**config.mk**
```make
export PLATFORM = ihp-sg13g2
export DESIGN_NAME = ram_fifo_ctrl
export DESIGN_NICKNAME = d
export VERILOG_FILES = /design/src/rtl/ram_fifo_ctrl.sv
export SDC_FILE = /design/constraint.sdc
export NUM_CORES = 1
export LEC_CHECK = 0
export BUFFER_PORTS_ARGS = -buffer_cell sg13g2_buf_2
export CAP_MARGIN = 20
export CORE_MARGIN = 35
export CORE_UTILIZATION = 52
export CTS_CLUSTER_DIAMETER = 30
export DETAILED_ROUTE_END_ITERATION = 10
export MAX_ROUTING_LAYER = Metal4
export PLACE_DENSITY = 0.82
export SLEW_MARGIN = 20
export SYNTH_ARGS = -nofsm -noshare
export SYNTH_HDL_FRONTEND = slang
export SYNTH_SLANG_ARGS = --single-unit
```
**constraint.sdc**
```tcl
create_clock -name clk -period 1.49 [get_ports clk]
set_input_delay 0.149 -clock clk [delete_from_list [all_inputs] [get_ports clk]]
set_output_delay 0.149 -clock clk [all_outputs]
set_load 0.03 [all_outputs]
```
**src/rtl/ram_fifo_ctrl.sv**
```systemverilog
// FIFO controller for a 64x8 asynchronous dual-port RAM: port A writes, port B reads.
// Owns the pointers, the occupancy count and the status flags; every output is registered.
module ram_fifo_ctrl #(
  parameter int DATA_W = 8,
  parameter int ADDR_W = 6
) (
  input  logic              clk,
  input  logic              rst_n,
  input  logic              wr_en,
  input  logic [DATA_W-1:0] wr_data,
  output logic              full,
  input  logic              rd_en,
  output logic [DATA_W-1:0] rd_data,
  output logic              rd_valid,
  output logic              empty,
  output logic [ADDR_W:0]   count,
  output logic              overflow,
  output logic              underflow,
  output logic [DATA_W-1:0] ram_data_a,
  output logic [ADDR_W-1:0] ram_addr_a,
  output logic              ram_we_a,
  output logic [DATA_W-1:0] ram_data_b,
  output logic [ADDR_W-1:0] ram_addr_b,
  output logic              ram_we_b,
  input  logic [DATA_W-1:0] ram_q_b
);

  localparam logic [ADDR_W:0]   DEPTH   = {1'b1, {ADDR_W{1'b0}}};
  localparam logic [ADDR_W:0]   CNT_ONE = {{ADDR_W{1'b0}}, 1'b1};
  localparam logic [ADDR_W-1:0] PTR_ONE = {{(ADDR_W-1){1'b0}}, 1'b1};

  logic [ADDR_W-1:0] wptr_q, wptr_d;
  logic [ADDR_W-1:0] rptr_q, rptr_d;
  logic [ADDR_W:0]   count_q, count_d;
  logic              empty_q, empty_d;
  logic              full_q, full_d;
  logic              we_a_q, we_a_d;
  logic [ADDR_W-1:0] addr_a_q, addr_a_d;
  logic [DATA_W-1:0] data_a_q, data_a_d;
  logic [ADDR_W-1:0] addr_b_q, addr_b_d;
  logic              rd_pend_q, rd_pend_d;
  logic              rd_valid_q, rd_valid_d;
  logic [DATA_W-1:0] rd_data_q, rd_data_d;
  logic              ovf_q, ovf_d;
  logic              unf_q, unf_d;

  logic push_acc;
  logic pop_acc;

  // Acceptance uses the registered flags, so a pop can free a slot only for the next cycle.
  assign push_acc = wr_en & ~full_q;
  assign pop_acc  = rd_en & ~empty_q;

  always_comb begin
    wptr_d     = wptr_q;
    rptr_d     = rptr_q;
    count_d    = count_q;
    we_a_d     = push_acc;
    addr_a_d   = addr_a_q;
    data_a_d   = data_a_q;
    addr_b_d   = addr_b_q;
    rd_pend_d  = pop_acc;
    rd_valid_d = rd_pend_q;
    rd_data_d  = rd_data_q;
    ovf_d      = wr_en & full_q;
    unf_d      = rd_en & empty_q;

    if (push_acc) begin
      addr_a_d = wptr_q;
      data_a_d = wr_data;
      wptr_d   = wptr_q + PTR_ONE;
    end
    if (pop_acc) begin
      addr_b_d = rptr_q;
      rptr_d   = rptr_q + PTR_ONE;
    end
    // RAM is asynchronous: q_b has settled one cycle after addr_b moved.
    if (rd_pend_q) begin
      rd_data_d = ram_q_b;
    end

    if (push_acc && !pop_acc) begin
      count_d = count_q + CNT_ONE;
    end else if (pop_acc && !push_acc) begin
      count_d = count_q - CNT_ONE;
    end

    empty_d = (count_d == '0);
    full_d  = (count_d == DEPTH);
  end

  // addr_b resets to all-ones so the very first read (address 0) is a real address change.
  always_ff @(posedge clk or negedge rst_n) begin
    if (!rst_n) begin
      wptr_q     <= '0;
      rptr_q     <= '0;
      count_q    <= '0;
      empty_q    <= 1'b1;
      full_q     <= 1'b0;
      we_a_q     <= 1'b0;
      addr_a_q   <= '0;
      data_a_q   <= '0;
      addr_b_q   <= '1;
      rd_pend_q  <= 1'b0;
      rd_valid_q <= 1'b0;
      rd_data_q  <= '0;
      ovf_q      <= 1'b0;
      unf_q      <= 1'b0;
    end else begin
      wptr_q     <= wptr_d;
      rptr_q     <= rptr_d;
      count_q    <= count_d;
      empty_q    <= empty_d;
      full_q     <= full_d;
      we_a_q     <= we_a_d;
      addr_a_q   <= addr_a_d;
      data_a_q   <= data_a_d;
      addr_b_q   <= addr_b_d;
      rd_pend_q  <= rd_pend_d;
      rd_valid_q <= rd_valid_d;
      rd_data_q  <= rd_data_d;
      ovf_q      <= ovf_d;
      unf_q      <= unf_d;
    end
  end

  assign full       = full_q;
  assign empty      = empty_q;
  assign count      = count_q;
  assign overflow   = ovf_q;
  assign underflow  = unf_q;
  assign rd_valid   = rd_valid_q;
  assign rd_data    = rd_data_q;
  assign ram_we_a   = we_a_q;
  assign ram_addr_a = addr_a_q;
  assign ram_data_a = data_a_q;
  assign ram_addr_b = addr_b_q;
  assign ram_data_b = '0;
  assign ram_we_b   = 1'b0;

endmodule

```
==> results.cfg, run 1 <==
[sta]
tightestPinTransition_ns = 0.282
worst_clock_skew_ns = 0.00745
setup_viol_count_final = 0
final.setup.worst_slack_ns = 0.247
unrepaired_setup_endpoints_after_global_routing = false
tns_ns = 0
final_period_minus_worst_setup_slack_ns = 1.24
final.period_utilization = 0.834
finalHoldViolations = 0
fanout_violations = 0
final-max-slew-violation-count = 0
max_freq_ghz = 0.805
slew-limit-headroom = 0.888

[clocking]
postCtsResizedCells = 0
clock_tree_from_tritoncts = built
cts_setup_buffers = 0
clk_transition_reported_paths_ns = 0.05
cts.root.buffer_cell = buf_4
clkSinkCount = 54
cts-buffers-inserted = 9
cts_hold_buf = 0
clock_latency_ns = 0.24
clockBufferDepth = 2
cts-htree-levels = 3

[grt]
globalRouteOverflowTotal = 0
wire_length_of_the_first_global_routing_pass_um = 11500
grt_pass1_vias = 1650
grt_start_max_net_pins = 9
grt_util_all_layers = 0.0575
number_of_antenna_violations_at_the_first_check_in_global_routing = 0

[floorplanning]
tap-cell-count = 0
die_height_um = 159
fp-row-count = 22
core_region_area_sq_mm = 0.00738
initial_utilization = 0.557
boundaryPins = 70
fp.dieArea_sq_mm = 0.0253
die_x_um = 159

[routing]
dr_wl_metal3_um = 3170
detailedRoute.firstPassIterationCount = 4
vias = 1494
antenna_left = 0
drc_errors = 0
detail_route.vias_per_cell = 5.53
wl_um = 7780
detail_route.wl_per_cell_um = 28.8
dr_wl_metal4_um = 30
wl_metal2_um = 4580
drt_iter0_markers = 70

[layout]
finalCoreUtilization = 0.658
nets = 290
drive_above_1_share = 0.270
post_layout_nonfiller_instances = 270
area_growth_from_synthesis_to_final_layout_pct = 18.3
antenna_cells = 0

[critical_path]
worst_ep_required_time_ns = 1.61
cp.buffers_inverters = 1
worst-r2r-cell-count = 6
maximum_fanout_encountered_on_the_critical_timing_path = 6
timing.critical_path.from_type = flip-flop
timing.critical_path.to_type = flip-flop
reg2reg_slack_ns = 0.25
critical_path_cell_count = 6
critPathArrivalTime_ns = 1.37
delay_of_the_slowest_cell_on_the_worst_path_ns = 0.29
path_class = flip-flop to flip-flop
critPathTopFamily = simple AND/OR/NAND/NOR gates
worstPathCellList = nand2b_2, inv_4, nand4_1, o21ai_1, mux2_1, nor2b_1
timing.critical_path.slowest_stage_cell = o21ai_1

[power_and_ir_drop]
peakVddDrop_mv = 7.17
report.power.total_w = 0.00431
leakage_power_of_the_design_nw = 188
power.density_mw_per_mm2 = 887

[placed_design]
port-buffer-count = 60
hpwl_reported_at_the_end_of_detailed_placement_um = 6370
finalWeightedCongestion = 0.634
place_inst = 259
dp_slack_ns = 0.283

[run_status]
status = finished clean

[yosys]
gate_count_of_the_mapped_netlist = 190
synth_area_per_cell_sq_um = 21.6
synthesis.yosys.warnings = 1
library_cells_used_by_synthesis = 24
mappedNetlistArea_sq_mm = 0.00411
synth.yosys.seq_area_share = 0.643
yosys_register_bits = 54

[job]
cap_violations = 0

[worst_hold_path]
worstHoldPathCells = 2
min_path_type = primary input to flip-flop
## logic make-up after synthesis
kind of cell | synth area share
AO/OA/AOI/OAI | 0.0397
AND/OR/NAND/NOR | 0.102
other | 0.00177
flip-flops | 0.643
multiplexers | 0.0971
buffers and inverters | 0.0455
XOR/XNOR | 0.0706
## worst register-to-register path: stages, from the launching register on
cell and delay (ns):
dfrbpq_1 0.20, nand2b_2 0.16, inv_4 0.06, nand4_1 0.15
o21ai_1 0.29, mux2_1 0.22, nor2b_1 0.05
## final cells by class
class / count / area, sq um
clock buffers: 9 / 131
clock inverters: 2 / 10.9
fillers: 351 / 2520
inverters: 14 / 81.6
multi-input cells: 107 / 1270
flip-flops and latches: 54 / 2650
tie cells: 9 / 65.3
repair buffers: 75 / 657
## sequential cells by signal, summed over array words and instances (netlist names)
name,flops
count,7
underflow,1
ram_addr_b,6
ram_we_a,1
rd_data,8
rptr_q,6
full,1
rd_pend_q,1
ram_data_a,8
ram_addr_a,6
overflow,1
rd_valid,1
empty,1
wptr_q,6
## cells in the mapped netlist (all sizes together)
| cell | count | share of area |
|---|---|---|
| a21o | 1 | 0.0031 |
| nand4 | 4 | 0.011 |
| nor2b | 2 | 0.0044 |
| xor2 | 6 | 0.021 |
| and4 | 1 | 0.0035 |
| a21oi | 2 | 0.0044 |
| nor2 | 5 | 0.0088 |
| nand3 | 4 | 0.0088 |
| nand2 | 17 | 0.030 |
| tielo | 1 | 0.0018 |
| mux2 | 22 | 0.097 |
| o21ai | 11 | 0.024 |
| and2 | 6 | 0.013 |
| and3 | 1 | 0.0031 |
| nand2b | 1 | 0.0035 |
| buf | 14 | 0.026 |
| a22oi | 3 | 0.0079 |
| inv | 14 | 0.020 |
| xnor2 | 14 | 0.049 |
| nor3 | 6 | 0.013 |
| dfrbpq | 54 | 0.64 |
| nor4 | 1 | 0.0026 |
## layer usage
layer	global-route usage	vias up	part of all wire
Metal5	-	-	0
Metal4	0	0	0.0039
Metal3	0.0606	14	0.41
Metal2	0.111	662	0.59
Metal1	-	818	-
## cells in the final DEF, fill, tap and decap left out, types with 6 or more instances in the layout
cell | synthesis | layout
dfrbpq_1 | 54 | 54
mux2_1 | 22 | 22
xor2_1 | 6 | 6
o21ai_1 | 11 | 11
xnor2_1 | 14 | 14
buf_1 | 12 | 13
nor3_1 | 6 | 6
buf_2 | 2 | 62
nand2_1 | 17 | 17
and2_1 | 6 | 6
inv_1 | 13 | 15
buf_4 | 0 | 9
tielo | 1 | 9
## final timing paths
kind,startpoint,endpoint
setup / recovery,full$_DFF_PN0_,full$_DFF_PN0_
hold / removal,rd_en,underflow$_DFF_PN0_
setup reg to reg,full$_DFF_PN0_,full$_DFF_PN0_
hold reg to reg,empty$_DFF_PN1_,underflow$_DFF_PN0_
max in group asynchronous,rst_n,rd_valid$_DFF_PN0_
min in group asynchronous,rst_n,wptr_q[3]$_DFFE_PN0P_
## where the power goes
group,internal (W),switching [W],total [W]
Clock,0.000226,0.000290,0.000517
Sequential,0.00254,0.000245,0.00279
Combinational,0.000431,0.000576,0.00101
## through the flow
step | instance area [sq um] | hold WS [ns]
2_1_floorplan | 4170 | 0.191
3_3_place_gp | 4720 | 0.248
3_5_place_dp | 4720 | 0.253
4_1_cts | 4860 | 0.0630
5_1_grt | 4860 | 0.0518
6_report | 4860 | 0.0679
No activity file was read; power rests on OpenSTA's default activity.
==> inputs of run 2 (changes only) <==
==> constraint.sdc (replaced) <==
create_clock -name clk -period 1.2 [get_ports clk]
set_input_delay 0.12 -clock clk [delete_from_list [all_inputs] [get_ports clk]]
set_output_delay 0.12 -clock clk [all_outputs]
set_load 0.03 [all_outputs]
==> run 2 against run 1 <==
Compared with the run above: clock skew fell by 0.0051 ns; die area did not move; utilization is 1.1 points higher; sequential share of layout area is 0.86 points lower; critical path depth is 1 higher; sequential power up 23%; clock power increased by 22%; non-clock buffer count rose by 10; register-to-register slack worse by 0.21 ns; largest power group unchanged.
==> results.cfg, run 2 (synthesis gave the netlist of run 1 again) <==
[layout]
fillerInstances = 351
layout_common_cells = 65 x buf_2, 54 x dfrbpq_1, 22 x mux2_1, 20 x buf_1, 17 x nand2_1
register_area_sq_mm = 0.00265
nets = 300
area_taken_by_multi_input_logic_gates_sq_mm = 0.00127
final_common_cell = buf_2
drive_above_1_share = 0.271
finalCoreUtilization = 0.669
area_growth_from_synthesis_to_final_layout_pct = 20.2
antenna_cells = 0

[floorplanning]
boundaryPins = 70
initial_utilization = 0.557
die_height_um = 159
tap-cell-count = 0
die_x_um = 159
fp.dieArea_sq_mm = 0.0253
core_region_area_sq_mm = 0.00738
fp-row-count = 22

[critical_path]
path_class = flip-flop to flip-flop
cp.buffers_inverters = 2
maximum_fanout_encountered_on_the_critical_timing_path = 6
worst_ep_required_time_ns = 1.32
timing.critical_path.to_type = flip-flop
reg2reg_slack_ns = 0.03
timing.critical_path.slowest_stage_cell = o21ai_1
timing.rr.start = full$_DFF_PN0_
critPathArrivalTime_ns = 1.29
delay_of_the_slowest_cell_on_the_worst_path_ns = 0.23
critPathTopFamily = simple AND/OR/NAND/NOR gates
worstPathCellList = nand2b_2, inv_4, nand4_1, o21ai_1, buf_2, nand2_1, xnor2_1
timing.critical_path.from_type = flip-flop
crit_path_start = full$_DFF_PN0_

[power_and_ir_drop]
report.power.total_w = 0.00540
power.density_mw_per_mm2 = 1090
peakVddDrop_mv = 18.0
leakage_power_of_the_design_nw = 183

[sta]
max_freq_ghz = 0.858
worst_clock_skew_ns = 0.00234
setup_viol_count_final = 0
tns_ns = 0
unrepaired_setup_endpoints_after_global_routing = true
final.period_utilization = 0.972
final-max-slew-violation-count = 0
fanout_violations = 0
slew-limit-headroom = 0.912
tightestPinTransition_ns = 0.221
final_period_minus_worst_setup_slack_ns = 1.17
finalHoldViolations = 0

[routing]
antenna_left = 0
detail_route.vias_per_cell = 5.36
drc_errors = 0
wl_um = 7930
vias = 1502
detail_route.wl_per_cell_um = 28.3
detailedRoute.firstPassIterationCount = 4
drt_iter0_markers = 90

[placed_design]
hpwl_reported_at_the_end_of_detailed_placement_um = 6660
port-buffer-count = 60
finalWeightedCongestion = 0.634

[clocking]
cts_hold_buf = 0
cts-htree-levels = 3
clock_tree_from_tritoncts = built
postCtsResizedCells = 0
cts.root.buffer_cell = buf_4
cts-buffers-inserted = 9
cts_setup_buffers = 0
clockBufferDepth = 2
clk_transition_reported_paths_ns = 0.05
clkSinkCount = 54
clock_latency_ns = 0.23

[grt]
number_of_antenna_violations_at_the_first_check_in_global_routing = 0
grt_pass1_vias = 1576
globalRouteOverflowTotal = 0
grt_util_all_layers = 0.0582
grt_start_max_net_pins = 9
wire_length_of_the_first_global_routing_pass_um = 11500

[job]
cap_violations = 0

[run_status]
status = finished clean

[worst_hold_path]
timing.hold.worst.start = wr_en
min_path_type = primary input to flip-flop
[run 2: cell types whose count changed in the layout (fill, tap and decap cells not counted)]
cell,delta
buf_1,+7
buf_2,+3
[run 2: path summary, 6_finish.rpt]
path | to | cells past startpoint
min reg2reg | underflow$_DFF_PN0_ | 1
min | overflow$_DFF_PN0_ | 2
max | count[6]$_DFF_PN0_ | 7
max reg2reg | count[6]$_DFF_PN0_ | 7
min in group asynchronous | rptr_q[2]$_DFFE_PN0P_ | 1
max in group asynchronous | rd_data[4]$_DFFE_PN0P_ | 3
[run 2: metrics by stage]
step / worst slack [ns] / std cells / instance area [sq um] / hold slack (ns)
2_1_floorplan: 0.0192 / 198 / 4170 / 0.191
6_report: 0.0339 / 280 / 4940 / 0.0394
4_1_cts: 0.0236 / 278 / 4920 / 0.0319
5_1_grt: -0.0163 / 280 / 4940 / 0.0243
3_5_place_dp: 0.0528 / 267 / 4780 / 0.266
3_3_place_gp: 0.0863 / 267 / 4780 / 0.253
[run 2: power breakdown]
group          total [W]  switching (W)  internal [W]
sequential       0.00343       0.000268       0.00316
combinational    0.00135       0.000784      0.000564
clock           0.000630       0.000349      0.000281
total            0.00540        0.00140       0.00400
[run 2: cell type report]
cell class | count | share of cell area
tie cells | 9 | 0.0132
flip-flops and latches | 54 | 0.535
clock buffers | 9 | 0.0264
inverters | 14 | 0.0165
clock inverters | 2 | 0.00220
repair buffers | 85 | 0.149
multi-input cells | 107 | 0.257
[run 2: per-layer routing]
metal   global-route usage  share of wire  up-vias  wire length (um)
Metal1                   -              -      839                 -
Metal2               0.116           0.59      645              4680
Metal3              0.0586           0.39       18              3080
Metal4                   0          0.021        0               165
Metal5                   -              0        -                 0
[run 2: worst reg2reg max path, stage by stage (launching register included)]
cell and delay (ns):
dfrbpq_1 0.19, nand2b_2 0.13, inv_4 0.04, nand4_1 0.16
o21ai_1 0.23, buf_2 0.15, nand2_1 0.06, xnor2_1 0.09
==> inputs of run 3 (changes only) <==
--- a/config.mk
+++ b/config.mk
@@ -5,14 +5,15 @@
 export SDC_FILE = /design/constraint.sdc
 export NUM_CORES = 1
 export LEC_CHECK = 0
-export BUFFER_PORTS_ARGS = -buffer_cell sg13g2_buf_2
 export CAP_MARGIN = 20
 export CORE_MARGIN = 35
-export CORE_UTILIZATION = 52
+export CORE_UTILIZATION = 55
 export CTS_CLUSTER_DIAMETER = 30
 export DETAILED_ROUTE_END_ITERATION = 10
+export DONT_BUFFER_PORTS = 1
 export MAX_ROUTING_LAYER = Metal4
-export PLACE_DENSITY = 0.82
+export PLACE_DENSITY = 0.75
+export SETUP_SLACK_MARGIN = 0.4
 export SLEW_MARGIN = 20
 export SYNTH_ARGS = -nofsm -noshare
 export SYNTH_HDL_FRONTEND = slang
==> run 3 against run 2 <==
Compared with the run above: the flow now finishes with violations (hold timing); clock-buffer cell count up 4; combinational power down 13%; critical path depth unchanged; utilization up 4.7 points; flip-flop and latch count unchanged; non-clock buffer count down 28; critical endpoint is now empty$_DFF_PN1_; largest cell class unchanged.
==> results.cfg, run 3 (synthesis gave the netlist of run 1 again) <==
[critical_path]
delay_of_the_slowest_cell_on_the_worst_path_ns = 0.20
path_class = flip-flop to flip-flop
cp.buffers_inverters = 2
worst_ep_required_time_ns = 1.30
critPathTopFamily = compound AO/OA/AOI/OAI gates
maximum_fanout_encountered_on_the_critical_timing_path = 4
timing.critical_path.from_type = flip-flop
critPathArrivalTime_ns = 1.20
worst_path_most_repeated_cell = o21ai_1
worstPathCellList = nand2b_2, inv_4, nand4_1, o21ai_1, buf_2, nor3_2, o21ai_1
timing.critical_path.slowest_stage_cell = o21ai_1
timing.critical_path.to_type = flip-flop

[layout]
layout_common_cells = 50 x dfrbpq_1, 24 x buf_1, 22 x mux2_1, 14 x xnor2_1
drive_above_1_share = 0.219
post_layout_nonfiller_instances = 256
nets = 272
final_common_cell = dfrbpq_1
antenna_cells = 0
area_growth_from_synthesis_to_final_layout_pct = 25.2

[sta]
tightestPinTransition_ns = 0.221
setup_viol_count_final = 0
final-max-slew-violation-count = 0
final_period_minus_worst_setup_slack_ns = 1.10
worst_clock_skew_ns = 0.00561
tns_ns = 0
finalHoldWorstSlack_ns = -0.00985
slew-limit-headroom = 0.912
finalHoldViolations = 53
final.period_utilization = 0.915
fanout_violations = 0
max_freq_ghz = 0.910
unrepaired_setup_endpoints_after_global_routing = true

[power_and_ir_drop]
power.density_mw_per_mm2 = 1080
leakage_power_of_the_design_nw = 175
peakVddDrop_mv = 8.08

[grt]
grt_start_max_net_pins = 55
wire_length_of_the_first_global_routing_pass_um = 11900
globalRouteOverflowTotal = 0
number_of_antenna_violations_at_the_first_check_in_global_routing = 0
grt_util_all_layers = 0.0636
grt_pass1_vias = 1513

[floorplanning]
die_x_um = 156
fp.dieArea_sq_mm = 0.0245
initial_utilization = 0.572
core_region_area_sq_mm = 0.00719
die_height_um = 156
fp-row-count = 22
tap-cell-count = 0
boundaryPins = 70

[routing]
wl_um = 8870
vias = 1563
drt_iter0_markers = 66
dr_wl_metal4_um = 355
antenna_left = 0
detail_route.wl_per_cell_um = 34.6
detail_route.vias_per_cell = 6.11
wl_metal2_um = 4440
drc_errors = 0
detailedRoute.firstPassIterationCount = 4
dr_wl_metal3_um = 4070

[placed_design]
place_inst = 201
finalWeightedCongestion = 0.705
port-buffer-count = 0
hpwl_reported_at_the_end_of_detailed_placement_um = 6240

[clocking]
clockBufferDepth = 2
cts-buffers-inserted = 9
cts.root.buffer_cell = buf_4
clock_tree_from_tritoncts = built
clock_latency_ns = 0.23
cts-htree-levels = 3
clkSinkCount = 54
clk_transition_reported_paths_ns = 0.05

[job]
cap_violations = 0

[worst_hold_path]
min_path_type = primary input to asynchronous set/reset pin

[run_status]
status = finished, violations left
violations = hold timing
[run 3: changes by cell type in the layout (fill, tap and decap cells not counted), sizes merged]
cell,previous run,this run
buf,94,57
dlygate4sd3,0,13
[run 3: final timing paths]
kind,start,to,slack (ns),cells past startpoint
setup reg to reg,full$_DFF_PN0_,empty$_DFF_PN1_,0.10,7
hold / removal,rst_n,rd_data[5]$_DFFE_PN0P_,-0.01,0
setup / recovery,full$_DFF_PN0_,empty$_DFF_PN1_,0.10,7
hold reg to reg,rd_pend_q$_DFF_PN0_,rd_valid$_DFF_PN0_,0.21,0
max in group asynchronous,rst_n,rd_data[1]$_DFFE_PN0P_,0.82,1
min in group clk,ram_q_b[4],rd_data[4]$_DFFE_PN0P_,0.02,1
[run 3: cell type report]
class                      instances  area, sq um
sequential                        54         2650
fill                             282         2040
multi-input combinational        107         1340
timing repair buffer              57          824
clock buffer                      13          160
inverter                          14         96.2
tie                                9         65.3
clock inverter                     2         10.9
[run 3: metal layers]
| layer | part of all wire | vias up | global-route usage |
|---|---|---|---|
| Metal1 | - | 785 | - |
| Metal2 | 0.50 | 718 | 0.108 |
| Metal3 | 0.46 | 60 | 0.0788 |
| Metal4 | 0.040 | 0 | 0.000183 |
| Metal5 | 0 | - | - |
[run 3: report_power, final]
part / total, W / switching, W / internal [W]
clock: 0.000696 / 0.000377 / 0.000319
combinational: 0.00117 / 0.000594 / 0.000571
sequential: 0.00368 / 0.000508 / 0.00317
[run 3: per-stage QoR]
stage	setup slack [ns]	instance area, sq um	utilization	hold WS [ns]	total power (W)
5_1_grt	0.0289	5150	0.716	0.000767	0.00577
6_report	0.101	5150	0.716	-0.00985	0.00554
3_3_place_gp	0.149	4200	0.584	0.197	0.00452
2_1_floorplan	0.0649	4180	-	0.191	0.00429
4_1_cts	0.125	4760	0.662	0.00101	0.00544
3_5_place_dp	0.0466	4200	0.584	0.199	0.00459
[run 3: timing repair]
action | 4_1_cts | 5_1_grt
setup buffers | 17 | 10
endpoints found under the setup margin | 43 | 44
pin swaps | 9 | 9
resized for setup | 34 | 27
endpoints found under the hold margin | 4 | 9
hold buffers | 4 | 9
